`src/rtl/microc_ctrl.sv`:
```
// microc_ctrl: control unit for the microc datapath.
// Decodes the opcode and zero flag into datapath controls, and sequences
// execution through run / single-step / halt. It also keeps a debug count of
// executed instructions.
module microc_ctrl #(
  parameter int CNT_W = 16
) (
  input  logic             clk,
  input  logic             reset,
  input  logic             run,
  input  logic             step_req,
  input  logic [5:0]       opcode,
  input  logic             z,
  output logic             s_inc,
  output logic             s_abs,
  output logic             s_inm,
  output logic             we3,
  output logic             wez,
  output logic [2:0]       op,
  output logic             pc_en,
  output logic             step_ack,
  output logic             halted,
  output logic             illegal,
  output logic [CNT_W-1:0] icount
);

  typedef enum logic [2:0] {
    S_IDLE  = 3'd0,
    S_RUN   = 3'd1,
    S_STEP  = 3'd2,
    S_SWAIT = 3'd3,
    S_HALT  = 3'd4
  } state_t;

  state_t           state_q;
  logic             halted_q;
  logic             illegal_q;
  logic [CNT_W-1:0] icount_q;
  logic [CNT_W-1:0] icount_d;

  logic is_alu, is_li, is_j, is_jz, is_jnz, is_jr, is_nop, is_halt;
  logic is_legal, active, exec_en, take_jump;

  // Classify the opcode and work out whether an instruction executes this cycle
  always_comb begin
    is_alu    = opcode[5];
    is_li     = (opcode[5:2] == 4'b0100);
    is_j      = (opcode == 6'b000000);
    is_jz     = (opcode == 6'b000001);
    is_jnz    = (opcode == 6'b000010);
    is_jr     = (opcode == 6'b000011);
    is_nop    = (opcode == 6'b000100);
    is_halt   = (opcode == 6'b000111);
    is_legal  = is_alu | is_li | is_j | is_jz | is_jnz | is_jr | is_nop | is_halt;
    active    = (state_q == S_RUN) || (state_q == S_STEP);
    // HALT and undefined opcodes never execute; they only end the sequence
    exec_en   = active && is_legal && !is_halt;
    take_jump = is_j | is_jr | (is_jz & z) | (is_jnz & ~z);
    icount_d  = icount_q + {{(CNT_W-1){1'b0}}, 1'b1};
  end

  // Drive datapath controls; idle values unless a legal instruction executes
  always_comb begin
    s_inc = 1'b1;
    s_abs = 1'b1;
    s_inm = 1'b0;
    we3   = 1'b0;
    wez   = 1'b0;
    op    = 3'b000;
    pc_en = 1'b0;
    if (exec_en) begin
      pc_en = 1'b1;
      if (take_jump) s_inc = 1'b0;
      if (is_jr)     s_abs = 1'b0;
      if (is_alu) begin
        op  = opcode[4:2];
        we3 = 1'b1;
        wez = 1'b1;
      end
      if (is_li) begin
        s_inm = 1'b1;
        we3   = 1'b1;
      end
    end
  end

  // Sequencer: state, sticky flags and the executed-instruction counter
  always_ff @(posedge clk) begin
    if (!reset) begin
      state_q   <= S_IDLE;
      halted_q  <= 1'b0;
      illegal_q <= 1'b0;
      icount_q  <= '0;
    end else begin
      if (exec_en) icount_q <= icount_d;
      case (state_q)
        S_IDLE: begin
          if (run)           state_q <= S_RUN;
          else if (step_req) state_q <= S_STEP;
        end
        S_RUN: begin
          if (is_halt || !is_legal) begin
            state_q   <= S_HALT;
            halted_q  <= 1'b1;
            illegal_q <= !is_legal;
          end else if (!run) begin
            state_q <= S_IDLE;
          end
        end
        S_STEP: begin
          if (is_halt || !is_legal) begin
            state_q   <= S_HALT;
            halted_q  <= 1'b1;
            illegal_q <= !is_legal;
          end else begin
            state_q <= S_SWAIT;
          end
        end
        // A held step request must be released before another step is taken
        S_SWAIT: begin
          if (!step_req) state_q <= S_IDLE;
        end
        S_HALT:  state_q <= S_HALT;
        default: state_q <= S_IDLE;
      endcase
    end
  end

  assign step_ack = (state_q == S_STEP);
  assign halted   = halted_q;
  assign illegal  = illegal_q;
  assign icount   = icount_q;

endmodule

```
`config.mk`:
```
export PLATFORM = ihp-sg13g2
export DESIGN_NAME = microc_ctrl
export DESIGN_NICKNAME = d
export VERILOG_FILES = /design/src/rtl/microc_ctrl.sv
export SDC_FILE = /design/constraint.sdc
export NUM_CORES = 1
export LEC_CHECK = 0
export ABC_CLOCK_PERIOD_IN_PS = 1300
export BUFFER_PORTS_ARGS = -buffer_cell sg13g2_buf_2
export CAP_MARGIN = 20
export CORE_MARGIN = 20
export CORE_UTILIZATION = 29
export DETAILED_ROUTE_END_ITERATION = 6
export GPL_TIMING_DRIVEN = 0
export PLACE_DENSITY = 0.62
export SLEW_MARGIN = 0
export SYNTH_ARGS = -nofsm -noshare
export SYNTH_HDL_FRONTEND = slang
export SYNTH_SLANG_ARGS = --single-unit
export TNS_END_PERCENT = 5
```
`constraint.sdc`:
```
create_clock -name clk -period 1.3 [get_ports clk]
set_input_delay 0.26 -clock clk [delete_from_list [all_inputs] [get_ports clk]]
set_output_delay 0.26 -clock clk [all_outputs]
set_load 0.005 [all_outputs]
```
==> out/results.txt, run 1 <==
Final Util -> 42.2%
clk sinks -> 21
layout net count -> 222
Placer Congestion -> 0.477
first-pass GRT wire length -> 6.92 mm
Metal3 routed WL -> 1.70 mm
CTS tree -> built
FP Rows -> 21
area leader, netlist -> dfrbpq_1
commonest non-fill, non-tap cell in the layout -> buf_2
Well Taps -> 0
Worst Path Required -> 1.04 ns
Root Buffer Master -> buf_4
pre-CTS WS -> -0.232 ns
Worst setup EP type -> primary output
setup ws final -> 0.0278 ns
commonest cells after routing, fill and taps aside -> 41 x buf_2, 22 x nor2_1, 21 x tiehi, 19 x dfrbpq_1, 14 x buf_1
Cell Chain, Critical Path -> xnor2_1 > or2_1 > buf_8 > nor2_2 > and2_1 > buf_2
Tcrit/Tclk final -> 97.9%
Num CTS Buffers -> 5
top cell type's share of synthesized area -> 49.2%
GRT Total Usage -> 3.97%
RSZ-0062 raised after global routing -> yes
Clk pwr share -> 21.9%
die width -> 125 microns
Post-Syn Instances -> 131
Post-CTS Hold Buffers -> 0
synth top area cells -> dfrbpq_1 49%, nor2_1 8.7%, xor2_1 6.3%
CP Buf/Inv Count -> 2
vias -> 1,132
sequential fraction of design power -> 66.5%
maximum vdd drop -> 2.71 mV
synthesis-to-layout area growth -> 35.5%
FMAX -> 786 MHz
Synth cell types -> 24
Hold Crit Class -> primary input to flip-flop
routed vias/inst -> 5.34
largest net degree at the start of global routing -> 9
antenna violations before repair -> 0
Post-DRT Antenna Nets -> 0
worst hold margin -> 0.228 ns
DR iter-0 viols -> 82
Switching Share -> 18.4%
WL final -> 4.79 mm
Hold Vio Cnt, Final -> 0
share of cells above drive strength 1 -> 25.9%
Period minus WS final -> 1.27 ns
max-fanout violation count -> 0
Power Internal -> 1.12 mW
Starting Density -> 31.2%
sw power -> 252 uW
Routed WL per cell -> 22.6 microns
post-synthesis register bit count -> 21
pwr dens -> 483 nW/um^2
Die ar. -> 15,600 sq um
dpl hpwl -> 3.42 mm
kind of critical path -> flip-flop to primary output
crit-path max FO -> 8
CTS H-Tree Depth -> 2
clk slew on worst S/H paths -> 0.05 ns
vias in the first global route -> 1,072
DRC errors left -> 0
I/O pins -> 39
clock tree buffer depth -> 2
critical path arrival -> 1.01 ns
max-slew violation count -> 0
Worst setup SP type -> flip-flop
Max-slew headroom -> 90.4%
syn avg cell area -> 16.0 sq um
clk_skew -> 0.00638 ns
Max-Cap Viols -> 0
status -> finished, final reports clean
grt ovf -> 0
Critical Path Max Stage Delay -> 0.21 ns
Port Buffers -> 38
slowest CP cell -> dfrbpq_2
Worst-Margin Slew -> 0.240 ns
worst-skew pair later-pin latency -> 0.19 ns
Metal2 WL -> 2.94 mm
combinational share of power -> 11.6%
Seq/Total Area, Yosys -> 49.2%
Initial DRT Pass Iterations -> 4
Finish-stage setup viols -> 0
mapped cell area -> 2090 sq um
CORE AREA -> 6710 sq um
Metal4 wire len -> 150 microns
yosys warns -> 1
chip height -> 125 microns
Top Family by Delay on Critical Path -> simple AND/OR/NAND/NOR gates
Pleak -> 249 nW
diode count -> 0
[timing repair]
action                                  CTS  global route
setup buffers                             1            11
endpoints found under the setup margin   16            19
resized for setup                         6             5
pin swaps                                 2             5
[synth_stat cells]
cell type   n
nor4_1      4
and4_1      3
nand3_1    11
or2_1       1
nor2b_1     2
dfrbpq_1   21
and2_1      6
nand4_1     4
and3_1      1
nor4_2      1
nand2b_1    2
xnor2_1     7
tiehi       1
or3_1       2
nor2_1     25
nand2_1     3
inv_1       8
nor3_1      7
xor2_1      9
buf_1       3
a22oi_1     2
a21oi_1     2
a221oi_1    1
o21ai_1     5
[stage by stage]
stage | setup TNS, ns | cells | total power [mW] | area, sq um
floorplan | 0 | 151 | 0.986 | 2240
global placement | -0.967 | 189 | 1.04 | 2580
detailed placement | -1.85 | 193 | 1.05 | 2610
CTS | -0.326 | 202 | 1.35 | 2730
global route | -0.359 | 212 | 1.41 | 2830
finish | 0 | 212 | 1.37 | 2830
[flip-flops by register name, indices dropped and copies added, names as in the netlist]
name,count
icount,16
state_q,3
halted,1
illegal,1
[tightest hold or removal path, cell delays in order]
cell	delay, ns
buf_2	0.07
o21ai_1	0.04
inv_1	0.02
[power groups by stage]
stage               Sequential, mW  Combinational, mW  Clock [mW]
floorplan                    0.919             0.0670           0
global placement             0.922              0.120           0
detailed placement           0.922              0.125           0
CTS                          0.912              0.132       0.307
global route                 0.912              0.177       0.326
finish                       0.910              0.159       0.300
[cells by family (layout without fill, tap and decap cells)]
logic type	count (synthesis)	in the layout	synth area share, %
simple gates	72	72	31.4
flops	21	21	49.2
xor+xnor	16	16	11.1
buf+inv	11	72	3.13
compound gates	10	10	4.77
other cells	1	21	0.347
[area by class of cell]
cell class,instances,area [sq um]
clock inverter,3,16.3
timing repair buffer,54,483
fill,441,3870
tie,21,152
sequential,21,1030
clock buffer,5,72.6
buffer,2,14.5
inverter,8,43.5
multi-input combinational,98,1020
[final timing paths]
kind,start,to,slack [ns],depth (start not counted)
max,state_q[1],op[2],0.03,6
min,reset,halted,0.23,3
max reg2reg,state_q[1],icount[10],0.05,8
min reg2reg,illegal,illegal,0.32,2
[routing by layer]
| metal | share of wire [%] | GRT usage [%] |
|---|---|---|
| Metal2 | 61 | 11.4 |
| Metal3 | 35 | 5.28 |
| Metal4 | 3.1 | 0 |
| Metal5 | 0 | 0 |
(Power assumes the default switching activity.)
==> run 2, diff against run 1 <==
Settings changed: ABC_CLOCK_PERIOD_IN_PS 1300 to 1450, CAP_MARGIN 20 to not set, CORE_MARGIN 20 to 24, PLACE_DENSITY 0.62 to 0.6.
Clock period 1.3 ns to 1.45 ns, I/O delays scaled along.
==> run 2 against run 1 <==
Critical path depth grew 1. Design area shrank 2.2%. Global-route usage shrank 0.36 points. Via count shrank 5.9%. Non-clock buffer count shrank 5. Critical path type unchanged. Worst hold slack gained 0.032 ns. First-iteration DRC count shrank 54%. Worst setup slack gained 0.042 ns. Sequential share of layout area grew 0.84 points. Core utilization shrank 0.95 points.
==> out/results.txt, run 2 (synthesis results as in run 1) <==
Top Family by Delay on Critical Path -> simple AND/OR/NAND/NOR gates
Port Buffers -> 38
FF/Latch Area -> 1030 sq um
Tcrit/Tclk final -> 95.2%
Critical Path Max Stage Delay -> 0.21 ns
Switching Share -> 18.6%
pwr dens -> 441 nW/um^2
FP Rows -> 21
max-slew violation count -> 0
I/O pins -> 39
setup ws final -> 0.0697 ns
antenna violations before repair -> 0
Clk pwr share -> 22.7%
clk sinks -> 21
pre-CTS WS -> -0.0939 ns
clk slew on worst S/H paths -> 0.04 ns
multi-input combinational cell area -> 996 sq um
Cell Chain, Critical Path -> xnor2_1 > or2_1 > buf_1 > buf_4 > nor2_2 > nand3_1 > buf_2
CTS tree -> built
clk_skew -> 0.00274 ns
crit-path max FO -> 8
Placer Congestion -> 0.580
commonest non-fill, non-tap cell in the layout -> buf_2
kind of critical path -> flip-flop to primary output
Metal3 routed WL -> 2.36 mm
Hold Crit Class -> primary input to flip-flop
Post-CTS Hold Buffers -> 0
Root Buffer Master -> buf_4
combinational share of power -> 10.3%
WL final -> 4.59 mm
vias -> 1,065
maximum vdd drop -> 2.22 mV
CTS H-Tree Depth -> 2
sw power -> 227 uW
Die ar. -> 17,700 sq um
worst-skew pair later-pin latency -> 0.20 ns
diode count -> 0
CP Buf/Inv Count -> 3
GRT Total Usage -> 3.61%
Max-slew headroom -> 82.7%
vias in the first global route -> 1,065
DRC errors left -> 0
worst hold margin -> 0.260 ns
Post-DRT Antenna Nets -> 0
Well Taps -> 0
routed vias/inst -> 5.14
first-pass GRT wire length -> 6.98 mm
sequential fraction of design power -> 67.0%
Worst setup SP type -> flip-flop
max reg flops -> 16
dpl hpwl -> 3.62 mm
RSZ-0062 raised after global routing -> yes
Filler Cell Count -> 448
placed insts -> 193
Initial DRT Pass Iterations -> 4
Metal2 WL -> 2.20 mm
critical path arrival -> 1.09 ns
Worst-Margin Slew -> 0.433 ns
Routed WL per cell -> 22.2 microns
DR iter-0 viols -> 38
Metal4 wire len -> 26 microns
Worst Path Required -> 1.16 ns
Worst setup EP type -> primary output
status -> finished, final reports clean
share of cells above drive strength 1 -> 24.6%
Pleak -> 251 nW
Power Internal -> 993 uW
max-fanout violation count -> 0
Hold Vio Cnt, Final -> 0
FMAX -> 724 MHz
clock tree buffer depth -> 2
Tot Pwr -> 1.22 mW
synthesis-to-layout area growth -> 32.5%
grt ovf -> 0
commonest cells after routing, fill and taps aside -> 39 x buf_2, 23 x nor2_1, 21 x tiehi, 19 x dfrbpq_1
Period minus WS final -> 1.38 ns
chip height -> 133 microns
Starting Density -> 31.2%
die width -> 133 microns
slowest CP cell -> dfrbpq_2
Num CTS Buffers -> 5
Finish-stage setup viols -> 0
largest net degree at the start of global routing -> 9
layout net count -> 217
Max-Cap Viols -> 0
CORE AREA -> 6710 sq um
Finished Layout Cells -> 207
run 2: routing by layer:
metal,track usage [%],share of wire [%],vias to the layer above
Metal1,-,-,597
Metal2,8.30,48,458
Metal3,6.32,51,10
Metal4,0,0.57,0
Metal5,0,0,-
run 2: path summary, 6_finish.rpt:
check	startpoint	endpoint	slack [ns]	depth (start not counted)
worst max register to register	icount[2]	icount[10]	0.21	7
worst min-delay path	reset	halted	0.26	3
worst max-delay path	state_q[0]	s_inc	0.07	7
worst min register to register	state_q[0]	state_q[0]	0.32	1
run 2: worst reg2reg max path, stage by stage, from the launching register on:
cell and delay (ns):
dfrbpq_1 0.23, nand4_1 0.14, buf_4 0.12, nor4_2 0.11, buf_1 0.18, nand4_1 0.17, xor2_1 0.13, nor2_1 0.05
run 2: per-stage QoR:
stage	TNS (ns)	util, %	area [sq um]
2_1_floorplan	0	-	2240
3_3_place_gp	-0.101	38.5	2580
3_5_place_dp	-0.474	38.9	2610
4_1_cts	0	40.6	2720
5_1_grt	-0.0298	41.3	2770
6_report	0	41.3	2770
run 2: power by group through the flow:
stage               registers [mW]  clock network (mW)  logic (mW)
global route                 0.818               0.315       0.142
finish                       0.817               0.277       0.126
CTS                          0.818               0.286       0.120
global placement             0.827                   0       0.109
floorplan                    0.824                   0      0.0601
detailed placement           0.827                   0       0.114
run 2: layout make-up:
class | count | area share, %
Timing Repair Buffer | 48 | 15.7
Inverter | 8 | 1.57
Buffer | 3 | 0.786
Clock buffer | 5 | 2.62
Clock inverter | 3 | 0.590
Sequential cell | 21 | 37.3
Multi-Input combinational cell | 98 | 36.0
Tie cell | 21 | 5.50
run 2: what timing repair did:
action,CTS,global route
pin swaps,2,1
resized for setup,6,1
setup endpoints to repair,9,5
setup buffers,1,5
==> run 3, diff against run 2 <==
Settings changed: CORE_MARGIN 24 to not set, CORE_UTILIZATION 29 to 52, PLACE_DENSITY 0.6 to 0.91, TNS_END_PERCENT 5 to not set.
==> run 3 against run 2 <==
Clock skew up 0.0015 ns. First-iteration DRC count up 50%. Critical path type unchanged. Wire length down 5.2%. Largest power group unchanged. Highest routed layer unchanged.
==> out/results.txt, run 3 (synthesis results as in run 1) <==
critical path launch point -> state_q[1]
Finish-stage setup viols -> 0
die width -> 98.4 microns
Port Buffers -> 38
Period minus WS final -> 1.38 ns
hold worst-path end -> halted
clk_skew -> 0.00420 ns
diode count -> 0
Die ar. -> 9680 sq um
Top Family by Delay on Critical Path -> simple AND/OR/NAND/NOR gates
GRT Total Usage -> 6.59%
Root Buffer Master -> buf_2
Placer Congestion -> 0.492
commonest non-fill, non-tap cell in the layout -> buf_2
Initial DRT Pass Iterations -> 4
Tot Pwr -> 1.14 mW
antenna violations before repair -> 0
synthesis-to-layout area growth -> 32.1%
CTS H-Tree Depth -> 2
layout net count -> 218
kind of critical path -> flip-flop to primary output
RR Startpoint -> icount[0]
crit-path max FO -> 8
max reg flops -> 16
Critical Path Max Stage Delay -> 0.22 ns
slowest CP cell -> dfrbpq_2
worst-skew pair later-pin latency -> 0.20 ns
Post-DRT Antenna Nets -> 0
FP Rows -> 16
reg2reg path depth -> 6
Num CTS Buffers -> 5
WHS Path Cells -> 3
routed vias/inst -> 5.30
maximum vdd drop -> 4.61 mV
chip height -> 98.4 microns
grt ovf -> 0
Hold Crit Class -> primary input to flip-flop
Filler Cell Count -> 179
dpl hpwl -> 3.40 mm
I/O pins -> 39
clk slew on worst S/H paths -> 0.06 ns
vias in the first global route -> 1,105
clk sinks -> 21
Max-slew headroom -> 90.3%
first-pass GRT wire length -> 6.90 mm
Final Util -> 72.6%
RSZ-0062 raised after global routing -> no
Hold Vio Cnt, Final -> 0
vias -> 1,103
commonest cells after routing, fill and taps aside -> 45 x buf_2, 23 x nor2_1, 21 x tiehi, 19 x dfrbpq_1
largest net degree at the start of global routing -> 9
Pleak -> 78.4 nW
pwr dens -> 414 nW/um^2
Worst-Margin Slew -> 0.242 ns
Worst Path Required -> 1.16 ns
Worst setup EP type -> primary output
CORE AREA -> 3800 sq um
CP Buf/Inv Count -> 3
RR Endpoint -> icount[10]
FMAX -> 726 MHz
placed insts -> 193
Tcrit/Tclk final -> 95.0%
max-slew violation count -> 0
setup_tns -> 0 ns
Cell Chain, Critical Path -> xnor2_1 > or2_1 > buf_1 > buf_4 > nor2_2 > nand3_1 > buf_2
Starting Density -> 55.0%
max-fanout violation count -> 0
Worst R2R Setup Slack -> 0.18 ns
hold wc startpoint -> reset
CTS tree -> built
Max-Cap Viols -> 0
Finished Layout Cells -> 208
Worst setup SP type -> flip-flop
FF/Latch Area -> 1030 sq um
critical path arrival -> 1.09 ns
share of cells above drive strength 1 -> 25.5%
multi-input combinational cell area -> 1010 sq um
status -> finished, final reports clean
Routed WL per cell -> 20.9 microns
clock tree buffer depth -> 2
DR iter-0 viols -> 57
WL final -> 4.35 mm
DRC errors left -> 0
Well Taps -> 0
[run 3: cell count changes in the layout (fill, tap and decap cells not counted), sizes merged]
cell,previous run,this run
buf,56,57
[run 3: worst max-delay path by stage]
| stage | end | slack [ns] | cells past startpoint |
|---|---|---|---|
| after detailed placement | icount[10] | -0.09 | 8 |
| after global routing | s_inc | 0.001 | 7 |
| after CTS | op[0] | 0.03 | 7 |
| after global placement | icount[15] | -0.004 | 5 |
| after floorplan | icount[15] | 0.17 | 5 |
| final | s_inc | 0.07 | 7 |
[run 3: report_power, final]
part,switching [mW],internal (mW)
sequential,0.0115,0.799
combinational,0.0750,0.0563
clock,0.127,0.0752
[run 3: metrics by stage]
step	area, sq um	hold slack (ns)	setup WS (ns)
floorplan	2240	0.297	0.175
global placement	2580	0.303	-0.00406
detailed placement	2610	0.321	-0.0900
CTS	2700	0.254	0.0273
global route	2760	0.264	0.00128
finish	2760	0.266	0.0732
[run 3: what timing repair did]
item / 4_1_cts / 5_1_grt
hold buffers: 0 / 0
gates resized for setup: 5 / 4
setup buffers: 2 / 5
endpoints found under the setup margin: 8 / 9
pin swaps: 2 / 0
[run 3: area by class of cell]
cell class              instances  area share [%]
flip-flops and latches         21            37.4
multi-input cells              98            36.7
repair buffers                 49            15.8
tie cells                      21            5.52
clock buffers                   5            1.64
inverters                       8            1.58
plain buffers                   3           0.788
clock inverters                 3           0.591
[run 3: worst min-delay path, cell delays in order]
cell and delay (ns):
buf_2 0.07, o21ai_1 0.04, inv_1 0.03
[run 3: layer usage]
layer / up-vias / routed length [microns] / global-route usage [%]
Metal1: 592 / - / -
Metal2: 463 / 2290 / 17.5
Metal3: 48 / 1810 / 9.32
Metal4: 0 / 252 / 0.674
Metal5: - / 0 / 0
